This run uses the ASAP7 PDK with modified .lib files. The gates' delay, capacitance and power values were changed, so the results differ from those of the original ASAP7. The other PDK files (.lef, .gds, wire RC) are unchanged.

File: config.mk
export PLATFORM = asap7
export DESIGN_NAME = sign_extend_unit
export DESIGN_NICKNAME = d
export VERILOG_FILES = /design/src/rtl/sign_extend_unit.sv
export SDC_FILE = /design/constraint.sdc
export NUM_CORES = 1
export LEC_CHECK = 0
export BC_NLDM_LIB_FILES = /design/modified/asap7sc7p5t_AO_RVT_FF_nldm_211120.lib /design/modified/asap7sc7p5t_INVBUF_RVT_FF_nldm_220122.lib /design/modified/asap7sc7p5t_OA_RVT_FF_nldm_211120.lib /design/modified/asap7sc7p5t_SIMPLE_RVT_FF_nldm_211120.lib /design/modified/asap7sc7p5t_SEQ_RVT_FF_nldm_220123.lib
export BUFFER_PORTS_ARGS = -buffer_cell BUFx2_ASAP7_75t_R
export CORE_MARGIN = 1
export CORE_UTILIZATION = 31
export CORNER = BC
export DETAILED_ROUTE_END_ITERATION = 10
export GPL_TIMING_DRIVEN = 0
export PLACE_DENSITY = 0.65
export SYNTH_ARGS = -nofsm -noshare
export SYNTH_HDL_FRONTEND = slang
export SYNTH_SLANG_ARGS = --single-unit
File: constraint.sdc
# times in ps, capacitances in fF
create_clock -name I_CLOCK -period 175 [get_ports I_CLOCK]
set_clock_uncertainty 20 [all_clocks]
set_input_delay 26.25 -clock I_CLOCK [delete_from_list [all_inputs] [get_ports I_CLOCK]]
set_output_delay 26.25 -clock I_CLOCK [all_outputs]
set_load 0.5 [all_outputs]
File: src/rtl/sign_extend_unit.sv
// Immediate extension unit for decode: a combinational result plus a registered copy with a valid bit.
// Optional macro SEXT_COND_CODE_EN adds a registered {N,Z,P} condition code of the registered result.
module sign_extend_unit #(
   parameter int IN_WIDTH  = 16,
   parameter int OUT_WIDTH = 32
) (
   input  logic                 I_CLOCK,
   input  logic                 I_RESETN,
   input  logic                 I_LOCK,
   input  logic [IN_WIDTH-1:0]  I_In,
   input  logic [1:0]           I_Mode,
   output logic [OUT_WIDTH-1:0] O_OutComb,
   output logic [OUT_WIDTH-1:0] O_Out,
   output logic                 O_LOCK,
   output logic [2:0]           O_CC
);

   typedef enum logic [1:0] {
      MODE_SEXT  = 2'b00,
      MODE_ZEXT  = 2'b01,
      MODE_HI    = 2'b10,
      MODE_SEXT8 = 2'b11
   } extMode_e;

   logic [OUT_WIDTH-1:0] out_d;
   logic [OUT_WIDTH-1:0] out_q;
   logic                 lock_q;

   always_comb begin
      out_d = '0;
      case (extMode_e'(I_Mode))
         MODE_SEXT:  out_d = {{(OUT_WIDTH-IN_WIDTH){I_In[IN_WIDTH-1]}}, I_In};
         MODE_ZEXT:  out_d = {{(OUT_WIDTH-IN_WIDTH){1'b0}}, I_In};
         MODE_HI:    out_d = {I_In, {(OUT_WIDTH-IN_WIDTH){1'b0}}};
         MODE_SEXT8: out_d = {{(OUT_WIDTH-8){I_In[7]}}, I_In[7:0]};
         default:    out_d = '0;
      endcase
   end

   assign O_OutComb = out_d;

   // Data holds while idle; the valid bit only marks the cycle after an accepted operation.
   always_ff @(posedge I_CLOCK or negedge I_RESETN) begin
      if (!I_RESETN) begin
         out_q  <= '0;
         lock_q <= 1'b0;
      end else begin
         lock_q <= I_LOCK;
         if (I_LOCK) begin
            out_q <= out_d;
         end
      end
   end

   assign O_Out  = out_q;
   assign O_LOCK = lock_q;

`ifdef SEXT_COND_CODE_EN
   logic [2:0] cc_d;
   logic [2:0] cc_q;

   always_comb begin
      cc_d = 3'b001;
      if (out_d[OUT_WIDTH-1]) begin
         cc_d = 3'b100;
      end else if (out_d == '0) begin
         cc_d = 3'b010;
      end
   end

   always_ff @(posedge I_CLOCK or negedge I_RESETN) begin
      if (!I_RESETN) begin
         cc_q <= 3'b000;
      end else if (I_LOCK) begin
         cc_q <= cc_d;
      end
   end

   assign O_CC = cc_q;
`else
   assign O_CC = 3'b000;
`endif

endmodule

File: asap7_excerpts/config.mk
# Some lines of asap7/config.mk
# The design's config.mk overrides what is set with ?=.
export DONT_USE_CELLS          = *x1p*_ASAP7* *xp*_ASAP7*
export DONT_USE_CELLS          += SDF* ICG*
export IO_PLACER_H             ?= M4
export IO_PLACER_V             ?= M5
export MIN_ROUTING_LAYER       ?= M2
export MIN_CLK_ROUTING_LAYER   ?= M4
export MAX_ROUTING_LAYER       ?= M7
File: asap7_excerpts/tech.lef
# Some lines of asap7/lef/asap7_tech_1x_201209.lef
LAYER M1
  TYPE ROUTING ;
  DIRECTION VERTICAL ;
  PITCH 0.036 ;
  WIDTH 0.018 ;
END M1
LAYER M2
  TYPE ROUTING ;
  DIRECTION HORIZONTAL ;
  WIDTH 0.018 ;
  PITCH 0.045 0.036 ;
END M2
LAYER M3
  TYPE ROUTING ;
  DIRECTION VERTICAL ;
  PITCH 0.036 ;
  WIDTH 0.018 ;
END M3
LAYER M4
  TYPE ROUTING ;
  DIRECTION HORIZONTAL ;
  PITCH 0.048 ;
  WIDTH 0.024 ;
END M4
LAYER M5
  TYPE ROUTING ;
  DIRECTION VERTICAL ;
  PITCH 0.048 ;
  WIDTH 0.024 ;
END M5
LAYER M6
  TYPE ROUTING ;
  DIRECTION HORIZONTAL ;
  PITCH 0.064 ;
  WIDTH 0.032 ;
END M6
LAYER M7
  TYPE ROUTING ;
  DIRECTION VERTICAL ;
  PITCH 0.064 ;
  WIDTH 0.032 ;
  TYPE ROUTING ;
  DIRECTION VERTICAL ;
END M7
# Some lines of asap7/lef/asap7sc7p5t_28_R_1x_220121a.lef
SITE asap7sc7p5t
  CLASS CORE ;
  SIZE 0.054 BY 0.270 ;
END asap7sc7p5t
File: asap7_excerpts/setRC.tcl
# Some lines of asap7/setRC.tcl
# kohm/um and fF/um, for estimates until the routed wires are extracted.
set_layer_rc -layer M2 -resistance 4.62311E-02 -capacitance 1.84542E-01
set_layer_rc -layer M3 -resistance 3.63251E-02 -capacitance 1.53955E-01
set_layer_rc -layer M4 -resistance 2.03083E-02 -capacitance 1.89434E-01
set_layer_rc -layer M5 -resistance 1.93005E-02 -capacitance 1.71593E-01
set_layer_rc -layer M6 -resistance 1.18619E-02 -capacitance 1.76146E-01
set_layer_rc -layer M7 -resistance 1.25311E-02 -capacitance 1.47030E-01
set_wire_rc -signal -resistance 3.23151E-02 -capacitance 1.73323E-01
set_wire_rc -clock -resistance 5.13971E-02 -capacitance 1.44549E-01
File: asap7_excerpts/modified/cells.lib
/* Modified .lib (not the original ASAP7 values) */
/* An excerpt, not the whole library; the values are the modified ones that the flow read. Cells:
   for some kinds of gate, the type with the most total area after synthesis of the first run. It
   also covers part of the worst setup path after synthesis of the first run. Some of that path's
   arcs have their delay table, with only the index points near the path's slews and loads. Of an
   arc's conditions, only those that set its delay on the path are kept. Further tables are
   examples, with their first few index points only. Units and nominal conditions, the same in each
   file, are given once. Other cells, attributes and tables are omitted. */
/* /design/modified/asap7sc7p5t_AO_RVT_FF_nldm_211120.lib (modified) */
library (asap7sc7p5t_AO_RVT_FF_nldm_211120) {
  delay_model : table_lookup;
  capacitive_load_unit (1,ff);
  leakage_power_unit : "1pW";
  time_unit : "1ps";
  voltage_unit : "1V";
  nom_voltage : 0.77;
  lu_table_template (delay_template_7x7_x1) {
    variable_1 : input_net_transition;
    variable_2 : total_output_net_capacitance;
  }
  power_lut_template (power_template_7x7_x1) {
    variable_1 : input_transition_time;
    variable_2 : total_output_net_capacitance;
  }
  cell (AO21x2_ASAP7_75t_R) {
    area : 0.10206;
    pin (Y) {
      direction : output;
      function : "(A1 * A2) + (B)";
      timing () {
        related_pin : "B";
        timing_sense : positive_unate;
        timing_type : combinational;
        when : "(!A1 * A2)";
        cell_rise (delay_template_7x7_x1) {
          index_1 ("5, 10");
          index_2 ("1.44, 2.88");
          values ( \
            "14.7781, 17.607", \
            "16.7451, 19.5718" \
          );
        }
      }
    }
    pin (A1) {
      direction : input;
      capacitance : 0.71258;
      rise_capacitance : 0.71258;
      fall_capacitance : 0.704843;
    }
    pin (A2) {
      direction : input;
      capacitance : 0.730892;
      rise_capacitance : 0.730804;
      fall_capacitance : 0.730892;
    }
    pin (B) {
      direction : input;
      capacitance : 0.731183;
      rise_capacitance : 0.722908;
      fall_capacitance : 0.731183;
    }
  }
  cell (AO31x2_ASAP7_75t_R) {
    area : 0.23328;
    leakage_power () {
      value : 110.552;
    }
    pin (Y) {
      direction : output;
      function : "(A1 * A2 * A3) + (B)";
      timing () {
        related_pin : "B";
        timing_sense : positive_unate;
        timing_type : combinational;
        when : "(A1 * A2 * !A3)";
        cell_rise (delay_template_7x7_x1) {
          index_1 ("5, 10");
          index_2 ("2.88, 5.76, 11.52");
          values ( \
            "25.2101, 31.0807, 41.356", \
            "26.8727, 32.7286, 42.9978" \
          );
        }
      }
      internal_power () {
        related_pin : "B";
        when : "(!A1 * !A2 * !A3)";
        rise_power (power_template_7x7_x1) {
          index_1 ("5, 10, 20");
          index_2 ("1.44, 2.88");
          values ( \
            "0.143909, 0.152687", \
            "0.134252, 0.141613", \
            "0.127202, 0.131642" \
          );
        }
      }
    }
    pin (A1) {
      direction : input;
      capacitance : 1.4221;
      rise_capacitance : 1.40328;
      fall_capacitance : 1.4221;
    }
    pin (A2) {
      direction : input;
      capacitance : 1.33132;
      rise_capacitance : 1.33132;
      fall_capacitance : 1.32943;
    }
    pin (A3) {
      direction : input;
      capacitance : 1.31974;
      rise_capacitance : 1.31974;
      fall_capacitance : 1.31793;
    }
    pin (B) {
      direction : input;
      capacitance : 1.14537;
      rise_capacitance : 1.14537;
      fall_capacitance : 1.14458;
    }
  }
}
/* /design/modified/asap7sc7p5t_INVBUF_RVT_FF_nldm_220122.lib (modified) */
library (asap7sc7p5t_INVBUF_RVT_FF_nldm_211120) {
  lu_table_template (delay_template_7x7_x1) {
    variable_1 : input_net_transition;
    variable_2 : total_output_net_capacitance;
  }
  cell (BUFx2_ASAP7_75t_R) {
    area : 0.0729;
    leakage_power () {
      value : 115.682;
    }
    pin (Y) {
      direction : output;
      function : "A";
    }
    pin (A) {
      direction : input;
      capacitance : 0.611665;
      rise_capacitance : 0.611665;
      fall_capacitance : 0.611308;
    }
  }
  cell (BUFx4f_ASAP7_75t_R) {
    area : 0.11664;
    pin (Y) {
      direction : output;
      function : "A";
      timing () {
        related_pin : "A";
        timing_sense : positive_unate;
        timing_type : combinational;
        cell_rise (delay_template_7x7_x1) {
          index_1 ("5, 10, 20");
          index_2 ("5.76, 11.52");
          values ( \
            "12.474, 15.9458", \
            "13.7453, 17.2427", \
            "15.9928, 19.4747" \
          );
        }
      }
    }
    pin (A) {
      direction : input;
      capacitance : 1.15535;
      rise_capacitance : 1.15535;
      fall_capacitance : 1.15475;
    }
  }
  cell (BUFx6f_ASAP7_75t_R) {
    area : 0.1458;
    pin (Y) {
      direction : output;
      function : "A";
      timing () {
        related_pin : "A";
        timing_sense : positive_unate;
        timing_type : combinational;
        cell_rise (delay_template_7x7_x1) {
          index_1 ("10, 20, 40");
          index_2 ("2.88, 5.76, 11.52");
          values ( \
            "10.8419, 12.2785, 14.7537", \
            "12.9968, 14.4501, 16.936", \
            "15.9491, 17.443, 19.9912" \
          );
        }
      }
    }
    pin (A) {
      direction : input;
      capacitance : 1.41315;
      rise_capacitance : 1.41315;
      fall_capacitance : 1.4094;
    }
  }
  cell (INVx1_ASAP7_75t_R) {
    area : 0.04374;
    leakage_power () {
      value : 43.7057;
    }
    pin (Y) {
      direction : output;
      function : "!A";
      timing () {
        related_pin : "A";
        timing_sense : negative_unate;
        timing_type : combinational;
        cell_rise (delay_template_7x7_x1) {
          index_1 ("5, 10");
          index_2 ("0.72, 1.44, 2.88");
          values ( \
            "6.53804, 9.02404, 13.892", \
            "8.3986, 11.141, 15.987" \
          );
        }
      }
    }
    pin (A) {
      direction : input;
      capacitance : 0.758925;
      rise_capacitance : 0.758883;
      fall_capacitance : 0.758925;
    }
  }
}
/* /design/modified/asap7sc7p5t_OA_RVT_FF_nldm_211120.lib (modified) */
library (asap7sc7p5t_OA_RVT_FF_nldm_211120) {
  lu_table_template (delay_template_7x7_x1) {
    variable_1 : input_net_transition;
    variable_2 : total_output_net_capacitance;
  }
  power_lut_template (power_template_7x7_x1) {
    variable_1 : input_transition_time;
    variable_2 : total_output_net_capacitance;
  }
  cell (OA22x2_ASAP7_75t_R) {
    area : 0.1458;
    leakage_power () {
      value : 194.133;
    }
    pin (Y) {
      direction : output;
      function : "(A1 * B1) + (A1 * B2) + (A2 * B1) + (A2 * B2)";
      timing () {
        related_pin : "A1";
        timing_sense : positive_unate;
        timing_type : combinational;
        cell_rise (delay_template_7x7_x1) {
          index_1 ("5, 10, 20");
          index_2 ("1.44, 2.88");
          values ( \
            "12.7446, 14.6678", \
            "13.7578, 15.7024", \
            "16.0799, 18.0004" \
          );
        }
      }
      internal_power () {
        related_pin : "B2";
        when : "(!A1 * A2 * !B1)";
        rise_power (power_template_7x7_x1) {
          index_1 ("5, 10");
          index_2 ("1.44, 2.88, 5.76");
          values ( \
            "0.18762, 0.195856, 0.20554", \
            "0.182602, 0.190512, 0.200299" \
          );
        }
      }
    }
    pin (A1) {
      direction : input;
      capacitance : 0.62303;
      rise_capacitance : 0.615232;
      fall_capacitance : 0.62303;
    }
    pin (A2) {
      direction : input;
      capacitance : 0.662583;
      rise_capacitance : 0.662274;
      fall_capacitance : 0.662583;
    }
    pin (B1) {
      direction : input;
      capacitance : 0.574467;
      rise_capacitance : 0.574467;
      fall_capacitance : 0.574115;
    }
    pin (B2) {
      direction : input;
      capacitance : 0.63057;
      rise_capacitance : 0.63057;
      fall_capacitance : 0.623853;
    }
  }
}
/* /design/modified/asap7sc7p5t_SIMPLE_RVT_FF_nldm_211120.lib (modified) */
library (asap7sc7p5t_SIMPLE_RVT_FF_nldm_250407) {
  lu_table_template (delay_template_7x7) {
    variable_1 : input_net_transition;
    variable_2 : total_output_net_capacitance;
  }
  cell (AND2x2_ASAP7_75t_R) {
    area : 0.08748;
    cell_leakage_power : 109.667;
    leakage_power () {
      value : 109.667;
    }
    pin (Y) {
      direction : output;
      function : "(A * B)";
    }
    pin (A) {
      direction : input;
      capacitance : 0.644701;
      rise_capacitance : 0.644701;
      fall_capacitance : 0.631829;
    }
    pin (B) {
      direction : input;
      capacitance : 0.657793;
      rise_capacitance : 0.656798;
      fall_capacitance : 0.657793;
    }
  }
  cell (AND3x1_ASAP7_75t_R) {
    area : 0.08748;
    pin (Y) {
      direction : output;
      function : "(A * B * C)";
      timing () {
        related_pin : "A";
        timing_sense : positive_unate;
        timing_type : combinational;
        cell_rise (delay_template_7x7) {
          index_1 ("10, 20");
          index_2 ("0.72, 1.44");
          values ( \
            "13.677, 15.7243", \
            "15.6788, 17.7368" \
          );
        }
      }
    }
    pin (A) {
      direction : input;
      capacitance : 0.744787;
      rise_capacitance : 0.743761;
      fall_capacitance : 0.744787;
    }
    pin (B) {
      direction : input;
      capacitance : 0.69819;
      rise_capacitance : 0.69819;
      fall_capacitance : 0.685455;
    }
    pin (C) {
      direction : input;
      capacitance : 0.735775;
      rise_capacitance : 0.735775;
      fall_capacitance : 0.722165;
    }
  }
  cell (NAND2x1_ASAP7_75t_R) {
    area : 0.08748;
    cell_leakage_power : 94.9296;
    leakage_power () {
      value : 94.9296;
    }
    pin (Y) {
      direction : output;
      function : "(!A) + (!B)";
      timing () {
        related_pin : "A";
        timing_sense : negative_unate;
        timing_type : combinational;
        cell_rise (delay_template_7x7) {
          index_1 ("5, 10");
          index_2 ("0.72, 1.44, 2.88");
          values ( \
            "9.46103, 11.9038, 16.6521", \
            "11.4607, 13.918, 18.6987" \
          );
        }
      }
    }
    pin (A) {
      direction : input;
      capacitance : 1.28399;
      rise_capacitance : 1.28399;
      fall_capacitance : 1.24392;
    }
    pin (B) {
      direction : input;
      capacitance : 1.28585;
      rise_capacitance : 1.28394;
      fall_capacitance : 1.28585;
    }
  }
  cell (NOR2x1_ASAP7_75t_R) {
    area : 0.08748;
    cell_leakage_power : 66.057;
    leakage_power () {
      value : 66.057;
    }
    pin (Y) {
      direction : output;
      function : "(!A * !B)";
      timing () {
        related_pin : "A";
        timing_sense : negative_unate;
        timing_type : combinational;
        cell_rise (delay_template_7x7) {
          index_1 ("5, 10, 20");
          index_2 ("0.72, 1.44, 2.88");
          values ( \
            "5.4229, 6.93272, 9.88574", \
            "6.39697, 7.95498, 10.9228", \
            "7.65188, 9.50947, 12.8072" \
          );
        }
      }
    }
    pin (A) {
      direction : input;
      capacitance : 1.32912;
      rise_capacitance : 1.28436;
      fall_capacitance : 1.32912;
    }
    pin (B) {
      direction : input;
      capacitance : 1.34711;
      rise_capacitance : 1.34711;
      fall_capacitance : 1.34472;
    }
  }
  cell (TIEHIx1_ASAP7_75t_R) {
    area : 0.04374;
    cell_leakage_power : 0.864846;
    leakage_power () {
      value : 0.864846;
    }
    pin (H) {
      direction : output;
      function : "1";
    }
  }
}
/* /design/modified/asap7sc7p5t_SEQ_RVT_FF_nldm_220123.lib (modified) */
library (asap7sc7p5t_SEQ_RVT_FF_nldm_220123) {
  lu_table_template (delay_template_7x7) {
    variable_1 : input_net_transition;
    variable_2 : total_output_net_capacitance;
  }
  power_lut_template (passive_power_template_7x1) {
    variable_1 : input_transition_time;
  }
  cell (DFFASRHQNx1_ASAP7_75t_R) {
    area : 0.37908;
    leakage_power () {
      value : 211.645;
    }
    pin (QN) {
      direction : output;
      function : "IQN";
      timing () {
        related_pin : "CLK";
        timing_sense : non_unate;
        timing_type : rising_edge;
        cell_rise (delay_template_7x7) {
          index_1 ("5, 10");
          index_2 ("0.72, 1.44");
          values ( \
            "28.4468, 31.1664", \
            "29.6134, 32.3408" \
          );
        }
      }
    }
    pin (CLK) {
      direction : input;
      capacitance : 0.593719;
      rise_capacitance : 0.593719;
      fall_capacitance : 0.59349;
      internal_power () {
        when : "(!D * !RESETN * !SETN * !QN)";
        rise_power (passive_power_template_7x1) {
          index_1 ("5, 10");
          values ( \
            "0.270945, 0.267025" \
          );
        }
      }
    }
    pin (D) {
      direction : input;
      capacitance : 0.735646;
      rise_capacitance : 0.735646;
      fall_capacitance : 0.732203;
    }
    pin (RESETN) {
      direction : input;
      capacitance : 0.947433;
      rise_capacitance : 0.947433;
      fall_capacitance : 0.944358;
    }
    pin (SETN) {
      direction : input;
      capacitance : 1.37406;
      rise_capacitance : 1.37129;
      fall_capacitance : 1.37406;
    }
    ff (IQN,IQNN) {
      clear : "!SETN";
      clocked_on : "CLK";
      next_state : "!D";
      preset : "!RESETN";
    }
  }
}
Results with the modified .lib:
* Use of the excerpt's cells after synthesis of the first run
** Cells by type
- DFFASRHQNx1 :: count 33, area of all instances 12.510 sq um
- AO31x2 :: count 16, area of all instances 3.732 sq um
- OA22x2 :: count 14, area of all instances 2.041 sq um
- INVx1 :: count 34, area of all instances 1.487 sq um
- BUFx2 :: count 13, area of all instances 0.948 sq um
- NAND2x1 :: count 10, area of all instances 0.875 sq um
- NOR2x1 :: count 8, area of all instances 0.700 sq um
- AO21x2 :: count 6, area of all instances 0.612 sq um
- BUFx6f :: count 3, area of all instances 0.437 sq um
- AND2x2 :: count 2, area of all instances 0.175 sq um
- BUFx4f :: count 1, area of all instances 0.117 sq um
- AND3x1 :: count 1, area of all instances 0.087 sq um
- TIEHIx1 :: count 1, area of all instances 0.044 sq um
- types not in the excerpt (5) :: count 47, area of all instances 4.272 sq um
- all cells :: count 189, area of all instances 28.037 sq um

* Slew, load and delay along the worst setup path after synthesis of the first run
No wires, ideal clock.
** Start of the path
- Path kind :: input to output
- Input arrival :: 26.2 ps
** Arc by arc
- BUFx4f :: pins A->Y, edges rise->rise, input transition 0.0 ps, fanout 10, output load 7.19 fF, cell delay 12.1 ps
- AND3x1 :: pins A->Y, edges rise->rise, input transition 11.8 ps, fanout 1, output load 1.41 fF, cell delay 16.0 ps
- BUFx6f :: pins A->Y, edges rise->rise, input transition 10.4 ps, fanout 10, output load 7.63 fF, cell delay 13.2 ps
- AO31x2 :: pins B->Y, edges rise->rise, input transition 9.4 ps, fanout 10, output load 7.91 fF, cell delay 36.4 ps
- BUFx6f :: pins A->Y, edges rise->rise, input transition 35.2 ps, fanout 10, output load 6.64 fF, cell delay 17.1 ps
- AO21x2 :: pins B->Y, edges rise->rise, input transition 9.2 ps, fanout 1, output load 0.50 fF, cell delay 14.6 ps
** At the end point
- Arrival time :: 135.5 ps
- Required time :: 128.8 ps
- Slack :: -6.8 ps

Results with the modified .lib:
==> results.sh, run 1 <==
export IMPL_cp_max_fo=9
export IMPL_layout_nets=348
export IMPL_max_cap_viol_count=0
export IMPL_outcome="completed"
export IMPL_mappedNetlistArea_um2=28.0
export IMPL_crit_type="in -> out"
export IMPL_drc=0
export IMPL_yosys_register_bits=33
export IMPL_cts_htree_levels=2
export IMPL_r2r_cells=2
export IMPL_syn_avg_cell_area_um2=0.148
export IMPL_instances_no_fill=396
export IMPL_die_x_um=11.5
export IMPL_final_area_um2=39.9
export IMPL_vias=2280
export IMPL_synth_top_flop_cell="DFFASRHQNx1"
export IMPL_grt_pass1_wl_um=1150
export IMPL_area_delta_synth_final_pct=42.3
export IMPL_die_area_um2=132
export IMPL_clock_latency_ps=33
export IMPL_viasPerCell=5.76
export IMPL_rsz0062_at_grt="yes"
export IMPL_fmax_mhz=5720
export IMPL_placedCellCount=374
export IMPL_top_layer_used="M5"
export IMPL_wirelength_um=732
export IMPL_dp_hpwl_um=554
export IMPL_vdd_drop_max_uv=4000
export IMPL_clk_pin_slew_ps=23
export IMPL_synth_yosys_seq_area_share_pct=44.6
export IMPL_drt_first_pass_iters=2
export IMPL_rows=34
export IMPL_hold_viol=0
export IMPL_layout_setup_ws_ps=0.102
export IMPL_core_um2=86.8
export IMPL_final_core_util_pct=46.0
export IMPL_m3RoutedLength_um=335
export IMPL_die_y_um=11.5
export IMPL_place_ws_ps=-29.3
export IMPL_maxSlewViolCount=0
export IMPL_wirelength_m2_um=282
export IMPL_endpoint_kind="output port"
export IMPL_worst_ep_required_time_ps=129
export IMPL_grt_pass1_vias=2285
export IMPL_ys_warnings_count=1
export IMPL_cts_made_buffers=5
export IMPL_worst_setup_path_start_kind="input port"
export IMPL_drt_iter0_drc=59
export IMPL_drive_gt1_share_pct=55.5
export IMPL_netlist_instances=189
export IMPL_hold_path_class="in -> reg"
export IMPL_num_fill_cells=488
export IMPL_finalSetupViolCount=0
export IMPL_initial_core_util_pct=32.3
export IMPL_clock_path_buffers=2
export IMPL_track_usage_pct=6.76
export IMPL_root_buffer="BUFx2"
export IMPL_cp_arrival_ps=129
export IMPL_async_reset_ff_share_pct=100
export IMPL_fin_crit_ps=175
export IMPL_dpl_cell_area_um2=37.8
export IMPL_numClockSinks=33
export IMPL_synthDistinctLibCells=18
export IMPL_place_congestion=0.515
export IMPL_grt_overflow=0
export IMPL_cts_tree="done"
export IMPL_tightestPinTransition_ps=109
export IMPL_period_share_pct=99.9
export IMPL_grt_max_degree=34
export IMPL_hold_depth=3
export IMPL_port_buffers=83
export IMPL_ioPinCount=89
export IMPL_diodes=0
export IMPL_ant_nets=0
export IMPL_slew_headroom_pct=65.9
export IMPL_dr_wl_m4_um=68
export IMPL_power_leakage_nw=21.1
export IMPL_wl_per_cell_um=1.85
export IMPL_powerDensity_nw_per_um2=14900
## cells by family after synthesis
kind of cell	Yosys count	synth area share, %
AO/OA/AOI/OAI	79	37.1
other	2	0.312
buffers and inverters	54	11.4
AND/OR/NAND/NOR	21	6.55
flip-flops	33	44.6
## power by group
group          leakage (nW)  internal [mW]  switching, mW
registers              4.31          0.214         0.0181
logic                  16.3         0.0987          0.116
clock network         0.464         0.0310          0.117
total                  21.1          0.344          0.251
## stage by stage
stage	total power, mW	TNS [ps]	hold slack (ps)
floorplan	0.364	-24.4	-6.77
global placement	0.442	-409	11.9
detailed placement	0.444	-421	12.6
CTS	0.601	-97.8	0.0912
global route	0.620	-24.9	0.0622
finish	0.594	0	1.80
## state kept, by name, indices dropped and copies added (netlist names)
signal / cells
O_LOCK: 1
O_Out: 32
## worst max-delay path, cell delays in order
cell,delay (ps)
BUFx12f,9
INVx5,13
AO31x2,33
BUFx6f,16
AO21x1,15
BUFx2,11
## cells in the mapped netlist (2+ instances only)
cell / instances / area share, %
BUFx6f: 3 / 1.6
AO21x1: 25 / 7.8
OA21x2: 18 / 6.6
INVx1: 34 / 5.3
DFFASRHQNx1: 33 / 45
AO21x2: 6 / 2.2
BUFx2: 13 / 3.4
INVx2: 2 / 0.42
AO31x2: 16 / 13
NOR2x1: 8 / 2.5
AND2x2: 2 / 0.62
OA22x2: 14 / 7.3
NAND2x1: 10 / 3.1
## routing by layer
layer,vias up,GRT usage [%]
M1,860,-
M2,1222,13.7
M3,142,13.3
M4,56,3.47
M5,0,2.81
M6,0,0
M7,-,0
## placed cells by master (no fill, tap or decap)
cell / n
BUFx6f: 3
INVx4: 2
AO21x2: 6
NOR2x1: 8
BUFx2: 100
OA22x2: 14
OA21x2: 18
AND3x4: 1
AO31x2: 16
INVx5: 1
NAND2x1: 10
AND2x2: 2
TIEHIx1: 33
INVx1: 34
INVx2: 2
AO21x1: 25
BUFx3: 14
TIELOx1: 3
BUFx12f: 2
DFFASRHQNx1: 33
BUFx4: 1
## final cells by class
type / instances / area [µm²] / area share [%]
multi-input combinational: 100 / 12.4 / 31.0
clock buffer: 5 / 0.365 / 0.914
inverter: 36 / 1.68 / 4.20
timing repair buffer: 98 / 7.49 / 18.8
tap: 68 / 1.98 / 4.97
sequential: 33 / 12.5 / 31.4
tie: 36 / 1.57 / 3.95
buffer: 17 / 1.72 / 4.31
clock inverter: 3 / 0.204 / 0.512
## what timing repair did
action | 4_1_cts | 5_1_grt
gates resized for setup | 10 | 7
setup buffers | 6 | 0
hold buffers | 7 | 0
hold endpoints to repair | 38 | 0
cloned | 2 | 0
pin swaps | 2 | 1
setup endpoints to repair | 14 | 14
## path summary, 6_finish.rpt
kind	start	end	slack (ps)
max	I_Mode[0]	O_OutComb[18]	0.1
min	I_In[4]	O_Out[4]	2
max reg2reg	O_Out[15]	O_Out[15]	82
min reg2reg	O_Out[31]	O_Out[31]	21
max in group asynchronous	I_RESETN	O_Out[21]	111
min in group asynchronous	I_RESETN	O_Out[11]	3
Power figures use the tool's default switching activity.
==> run 2: changes to the inputs <==
- PLACE_DENSITY: 0.65 -> unset
- PLACE_DENSITY_LB_ADDON: unset -> 0.1
Results with the modified .lib:
==> run 2 against run 1 <==
- register-to-register slack about the same
- global-route usage is 0.065 points lower
- critical path depth is the same
- non-clock buffer count stayed put
- design area down 0.15%
- critical path type unchanged
- critical endpoint is now O_OutComb[27]
==> results.sh, run 2 (same netlist as run 1, synthesis figures left out) <==
export IMPL_r2r_cells=2
export IMPL_die_x_um=11.5
export IMPL_root_buffer="BUFx2"
export IMPL_slowest_stage="AO31x2"
export IMPL_fmax_mhz=5780
export IMPL_die_y_um=11.5
export IMPL_power_leakage_nw=21.0
export IMPL_drt_iter0_drc=53
export IMPL_mostFrequentLayoutCell="BUFx2"
export IMPL_fin_crit_ps=173
export IMPL_clk_pin_slew_ps=21
export IMPL_ant_nets=0
export IMPL_finalPower_mw=0.587
export IMPL_outcome="completed"
export IMPL_final_cell_mix="101 x BUFx2, 34 x INVx1, 33 x DFFASRHQNx1, 33 x TIEHIx1, 25 x AO21x1"
export IMPL_hold_viol=0
export IMPL_r2r_start="O_Out[23]"
export IMPL_cts_made_buffers=5
export IMPL_tns_ps=0
export IMPL_worst_setup_path_start_kind="input port"
export IMPL_num_fill_cells=516
export IMPL_fin_hold_ws_ps=1.52
export IMPL_grt_pass1_wl_um=1120
export IMPL_maxSlewViolCount=0
export IMPL_vias=2278
export IMPL_m3RoutedLength_um=331
export IMPL_dp_hpwl_um=550
export IMPL_cp_arrival_ps=127
export IMPL_r2r_slack_ps=82
export IMPL_multiInputGateArea_um2=12.4
export IMPL_slew_headroom_pct=66.3
export IMPL_clock_latency_ps=32
export IMPL_cp_max_fo=5
export IMPL_endpoint_kind="output port"
export IMPL_grt_pass1_vias=2229
export IMPL_path_delay_family="compound AO/OA/AOI/OAI gates"
export IMPL_grt_overflow=0
export IMPL_wirelength_m2_um=286
export IMPL_dr_wl_m4_um=59
export IMPL_powerDensity_nw_per_um2=14700
export IMPL_clock_path_buffers=2
export IMPL_worstHoldStart="I_In[3]"
export IMPL_worstPathCellList="BUFx12f > AND3x4 > AO31x2 > BUFx6f > AO21x2 > BUFx3"
export IMPL_tightestPinTransition_ps=108
export IMPL_r2r_end="O_Out[23]"
export IMPL_track_usage_pct=6.69
export IMPL_drive_gt1_share_pct=55.4
export IMPL_crit_type="in -> out"
export IMPL_cpPeakStageDelay_ps=25
export IMPL_drc=0
export IMPL_cts_htree_levels=2
export IMPL_hold_depth=3
export IMPL_numClockSinks=33
export IMPL_area_delta_synth_final_pct=42.1
export IMPL_cts_tree="done"
export IMPL_max_cap_viol_count=0
export IMPL_regArea_um2=12.5
export IMPL_wirelength_um=727
export IMPL_drt_first_pass_iters=2
export IMPL_min_to="O_Out[3]"
export IMPL_ioPinCount=89
export IMPL_rows=34
export IMPL_critical_path_buf_inv_count=3
export IMPL_layout_nets=348
export IMPL_diodes=0
export IMPL_rsz0062_at_grt="yes"
export IMPL_wl_per_cell_um=1.84
export IMPL_viasPerCell=5.77
export IMPL_worst_ep_required_time_ps=129
export IMPL_grt_max_degree=34
export IMPL_port_buffers=83
export IMPL_die_area_um2=132
export IMPL_hold_path_class="in -> reg"
export IMPL_period_share_pct=98.9
export IMPL_initial_core_util_pct=32.3
export IMPL_finalSetupViolCount=0
export IMPL_place_congestion=0.523
export IMPL_vdd_drop_max_uv=3730
export IMPL_core_um2=86.8
export IMPL_largest_reg_flops=32
run 2: changes by cell type in the layout (fill, tap and decap cells not counted):
cell and delta:
BUFx4f +2, BUFx2 +1, BUFx3 +1, BUFx4 -1, BUFx6f -1, INVx2 -2
INVx4 -1
run 2: how the worst max path moves through the flow:
stage	slack [ps]	from	endpoint	depth (start not counted)
finish	2	I_Mode[1]	O_OutComb[27]	6
global route	-1	I_Mode[1]	O_OutComb[20]	6
CTS	-6	I_Mode[0]	O_OutComb[22]	7
detailed placement	-26	I_Mode[1]	O_OutComb[27]	7
global placement	-26	I_Mode[1]	O_OutComb[27]	7
floorplan	-4	I_Mode[1]	O_OutComb[16]	6
run 2: power by group:
part           internal (mW)  switching [mW]
clock                 0.0376           0.104
combinational         0.0982           0.115
sequential             0.214          0.0182
total                  0.350           0.237
run 2: through the flow:
step | instances | worst slack [ps] | cell area, µm² | util (%)
after floorplan | 223 | -4.07 | 29.8 | -
after CTS | 395 | -6.36 | 39.7 | 45.8
final | 395 | 1.93 | 39.8 | 45.9
after detailed placement | 374 | -26.0 | 37.8 | 43.6
after global placement | 374 | -25.9 | 37.8 | 43.6
after global routing | 395 | -1.31 | 39.8 | 45.9
run 2: what timing repair did:
item / 4_1_cts / 5_1_grt
pin swaps: 1 / 2
endpoints found under the hold margin: 36 / 0
setup buffers: 8 / 1
hold buffers: 5 / 0
cloned: 1 / 0
endpoints found under the setup margin: 14 / 14
resized for setup: 8 / 6
run 2: per-layer routing:
layer	share of wire [%]	up-vias	global-route usage [%]
M6	0	0	0
M2	39	1239	14.4
M3	46	125	12.6
M7	0	-	0
M4	8.1	55	3.11
M1	-	859	-
M5	6.9	0	2.87
run 2: area by class of cell:
type	count	area share, %
buffer	17	4.32
sequential	33	31.4
multi-input combinational	100	31.0
tie	36	3.95
inverter	36	4.21
clock buffer	7	1.39
tap	68	4.98
timing repair buffer	98	18.7
run 2: tightest hold or removal path, delay by kind of cell:
family,cells,cell delay (ps)
buf+inv,1,12
compound gates,2,27
==> run 3: changes to the inputs <==
- SETUP_SLACK_MARGIN: unset -> 40.0
Results with the modified .lib:
==> run 3 against run 2 <==
- cell count is 9.4% higher
- worst setup slack worse by 6.6 ps
- global-route usage up 0.32 points
- sequential share of layout area down 3.2 points
- power increased by 8.3%
- critical endpoint is now O_OutComb[22]
- clock power is essentially flat
- sequential power barely moved
- the flow now finishes with violations (setup timing)
==> results.sh, run 3 (same netlist as run 1, synthesis figures left out) <==
export IMPL_grt_pass1_wl_um=1180
export IMPL_worst_ep_required_time_ps=129
export IMPL_maxSlewViolCount=0
export IMPL_die_y_um=11.5
export IMPL_critical_path_buf_inv_count=4
export IMPL_hold_viol=0
export IMPL_worstPathCellList="BUFx12f > AND3x1 > BUFx6f > AO31x2 > BUFx3 > AO21x1 > BUFx2"
export IMPL_r2r_start="O_Out[16]"
export IMPL_path_delay_family="buffers and inverters"
export IMPL_period_share_pct=103
export IMPL_track_usage_pct=7.02
export IMPL_power_leakage_nw=26.6
export IMPL_drive_gt1_share_pct=64.0
export IMPL_ioPinCount=89
export IMPL_r2r_slack_ps=70
export IMPL_r2r_cells=4
export IMPL_final_area_um2=44.4
export IMPL_dpl_cell_area_um2=37.9
export IMPL_place_congestion=0.537
export IMPL_die_area_um2=132
export IMPL_initial_core_util_pct=32.3
export IMPL_worst_setup_path_start_kind="input port"
export IMPL_tightestPinTransition_ps=115
export IMPL_grt_overflow=0
export IMPL_slew_headroom_pct=64.2
export IMPL_drt_iter0_drc=34
export IMPL_cp_max_fo=6
export IMPL_cts_made_buffers=5
export IMPL_powerDensity_nw_per_um2=14300
export IMPL_crit_type="in -> out"
export IMPL_die_x_um=11.5
export IMPL_drt_first_pass_iters=2
export IMPL_vias=2444
export IMPL_endpoint_kind="output port"
export IMPL_fin_hold_ws_ps=0.977
export IMPL_fmax_mhz=5560
export IMPL_clock_path_buffers=2
export IMPL_rows=34
export IMPL_final_cell_mix="83 x BUFx2, 60 x BUFx3, 33 x DFFASRHQNx1, 33 x TIEHIx1, 25 x AO21x1"
export IMPL_wl_per_cell_um=1.77
export IMPL_cts_tree="done"
export IMPL_hold_path_class="in -> async"
export IMPL_cpPeakStageDelay_ps=26
export IMPL_vdd_drop_max_uv=3930
export IMPL_clock_latency_ps=32
export IMPL_numClockSinks=33
export IMPL_layout_setup_ws_ps=-4.71
export IMPL_root_buffer="BUFx2"
export IMPL_port_buffers=83
export IMPL_r2r_end="O_Out[16]"
export IMPL_rsz0062_at_grt="yes"
export IMPL_core_um2=86.8
export IMPL_num_fill_cells=574
export IMPL_viasPerCell=5.66
export IMPL_fin_crit_ps=180
export IMPL_dp_hpwl_um=555
export IMPL_ant_nets=0
export IMPL_outcome="finished with violations"
export IMPL_mostFrequentLayoutCell="BUFx2"
export IMPL_wirelength_um=765
export IMPL_layout_nets=384
export IMPL_grt_pass1_vias=2379
export IMPL_cp_arrival_ps=133
export IMPL_cts_htree_levels=2
export IMPL_largest_reg_flops=32
export IMPL_grt_max_degree=34
export IMPL_finalPower_mw=0.636
export IMPL_drc=0
export IMPL_clk_pin_slew_ps=21
export IMPL_diodes=0
export IMPL_max_cap_viol_count=0
export IMPL_violations="setup timing"
export IMPL_slowest_stage="AO31x2"
export IMPL_finalSetupViolCount=14
export IMPL_area_delta_synth_final_pct=58.2
run 3: routing by layer:
layer  routed length (µm)  global-route usage, %  part of all wire (%)
M2                    294                   15.0                    38
M3                    368                   13.7                    48
M4                     50                   2.78                   6.5
M5                     52                   3.03                   6.8
M7                      0                      0                     0
M6                      0                      0                     0
run 3: final cells by class:
type | count | area, µm² | share of cell area (%)
flip-flops and latches | 33 | 12.5 | 28.2
multi-input cells | 100 | 12.2 | 27.6
repair buffers | 133 | 11.4 | 25.7
plain buffers | 18 | 2.11 | 4.77
well taps | 68 | 1.98 | 4.47
inverters | 36 | 1.94 | 4.37
tie cells | 36 | 1.57 | 3.55
clock buffers | 8 | 0.583 | 1.31
run 3: metrics by stage:
stage	utilization (%)	setup WS [ps]	std cells	TNS [ps]
floorplan	-	-4.07	223	-24.4
global placement	43.6	-27.2	374	-271
detailed placement	43.6	-27.6	374	-279
CTS	49.5	-5.28	419	-52.4
global route	51.1	-8.81	432	-92.7
finish	51.1	-4.71	432	-46.4
run 3: what timing repair did:
item / in CTS / in global routing
endpoints found under the setup margin: 78 / 75
pin swaps: 17 / 1
setup buffers: 30 / 13
hold buffers: 5 / 0
hold endpoints to repair: 30 / 0
gates resized for setup: 56 / 12
gates cloned: 2 / 0
run 3: worst max path at each step:
stage / cells after the start / to / slack [ps] / start
2_1_floorplan: 6 / O_OutComb[16] / -4 / I_Mode[1]
3_3_place_gp: 7 / O_OutComb[25] / -27 / I_Mode[1]
3_5_place_dp: 7 / O_OutComb[25] / -28 / I_Mode[1]
4_1_cts: 7 / O_OutComb[22] / -5 / I_Mode[1]
5_1_grt: 7 / O_OutComb[22] / -9 / I_Mode[1]
6_report: 7 / O_OutComb[22] / -5 / I_Mode[1]
run 3: power breakdown:
group / internal (mW) / switching [mW] / total, mW
combinational: 0.130 / 0.131 / 0.260
clock: 0.0381 / 0.105 / 0.143
sequential: 0.214 / 0.0186 / 0.233
total: 0.382 / 0.254 / 0.636
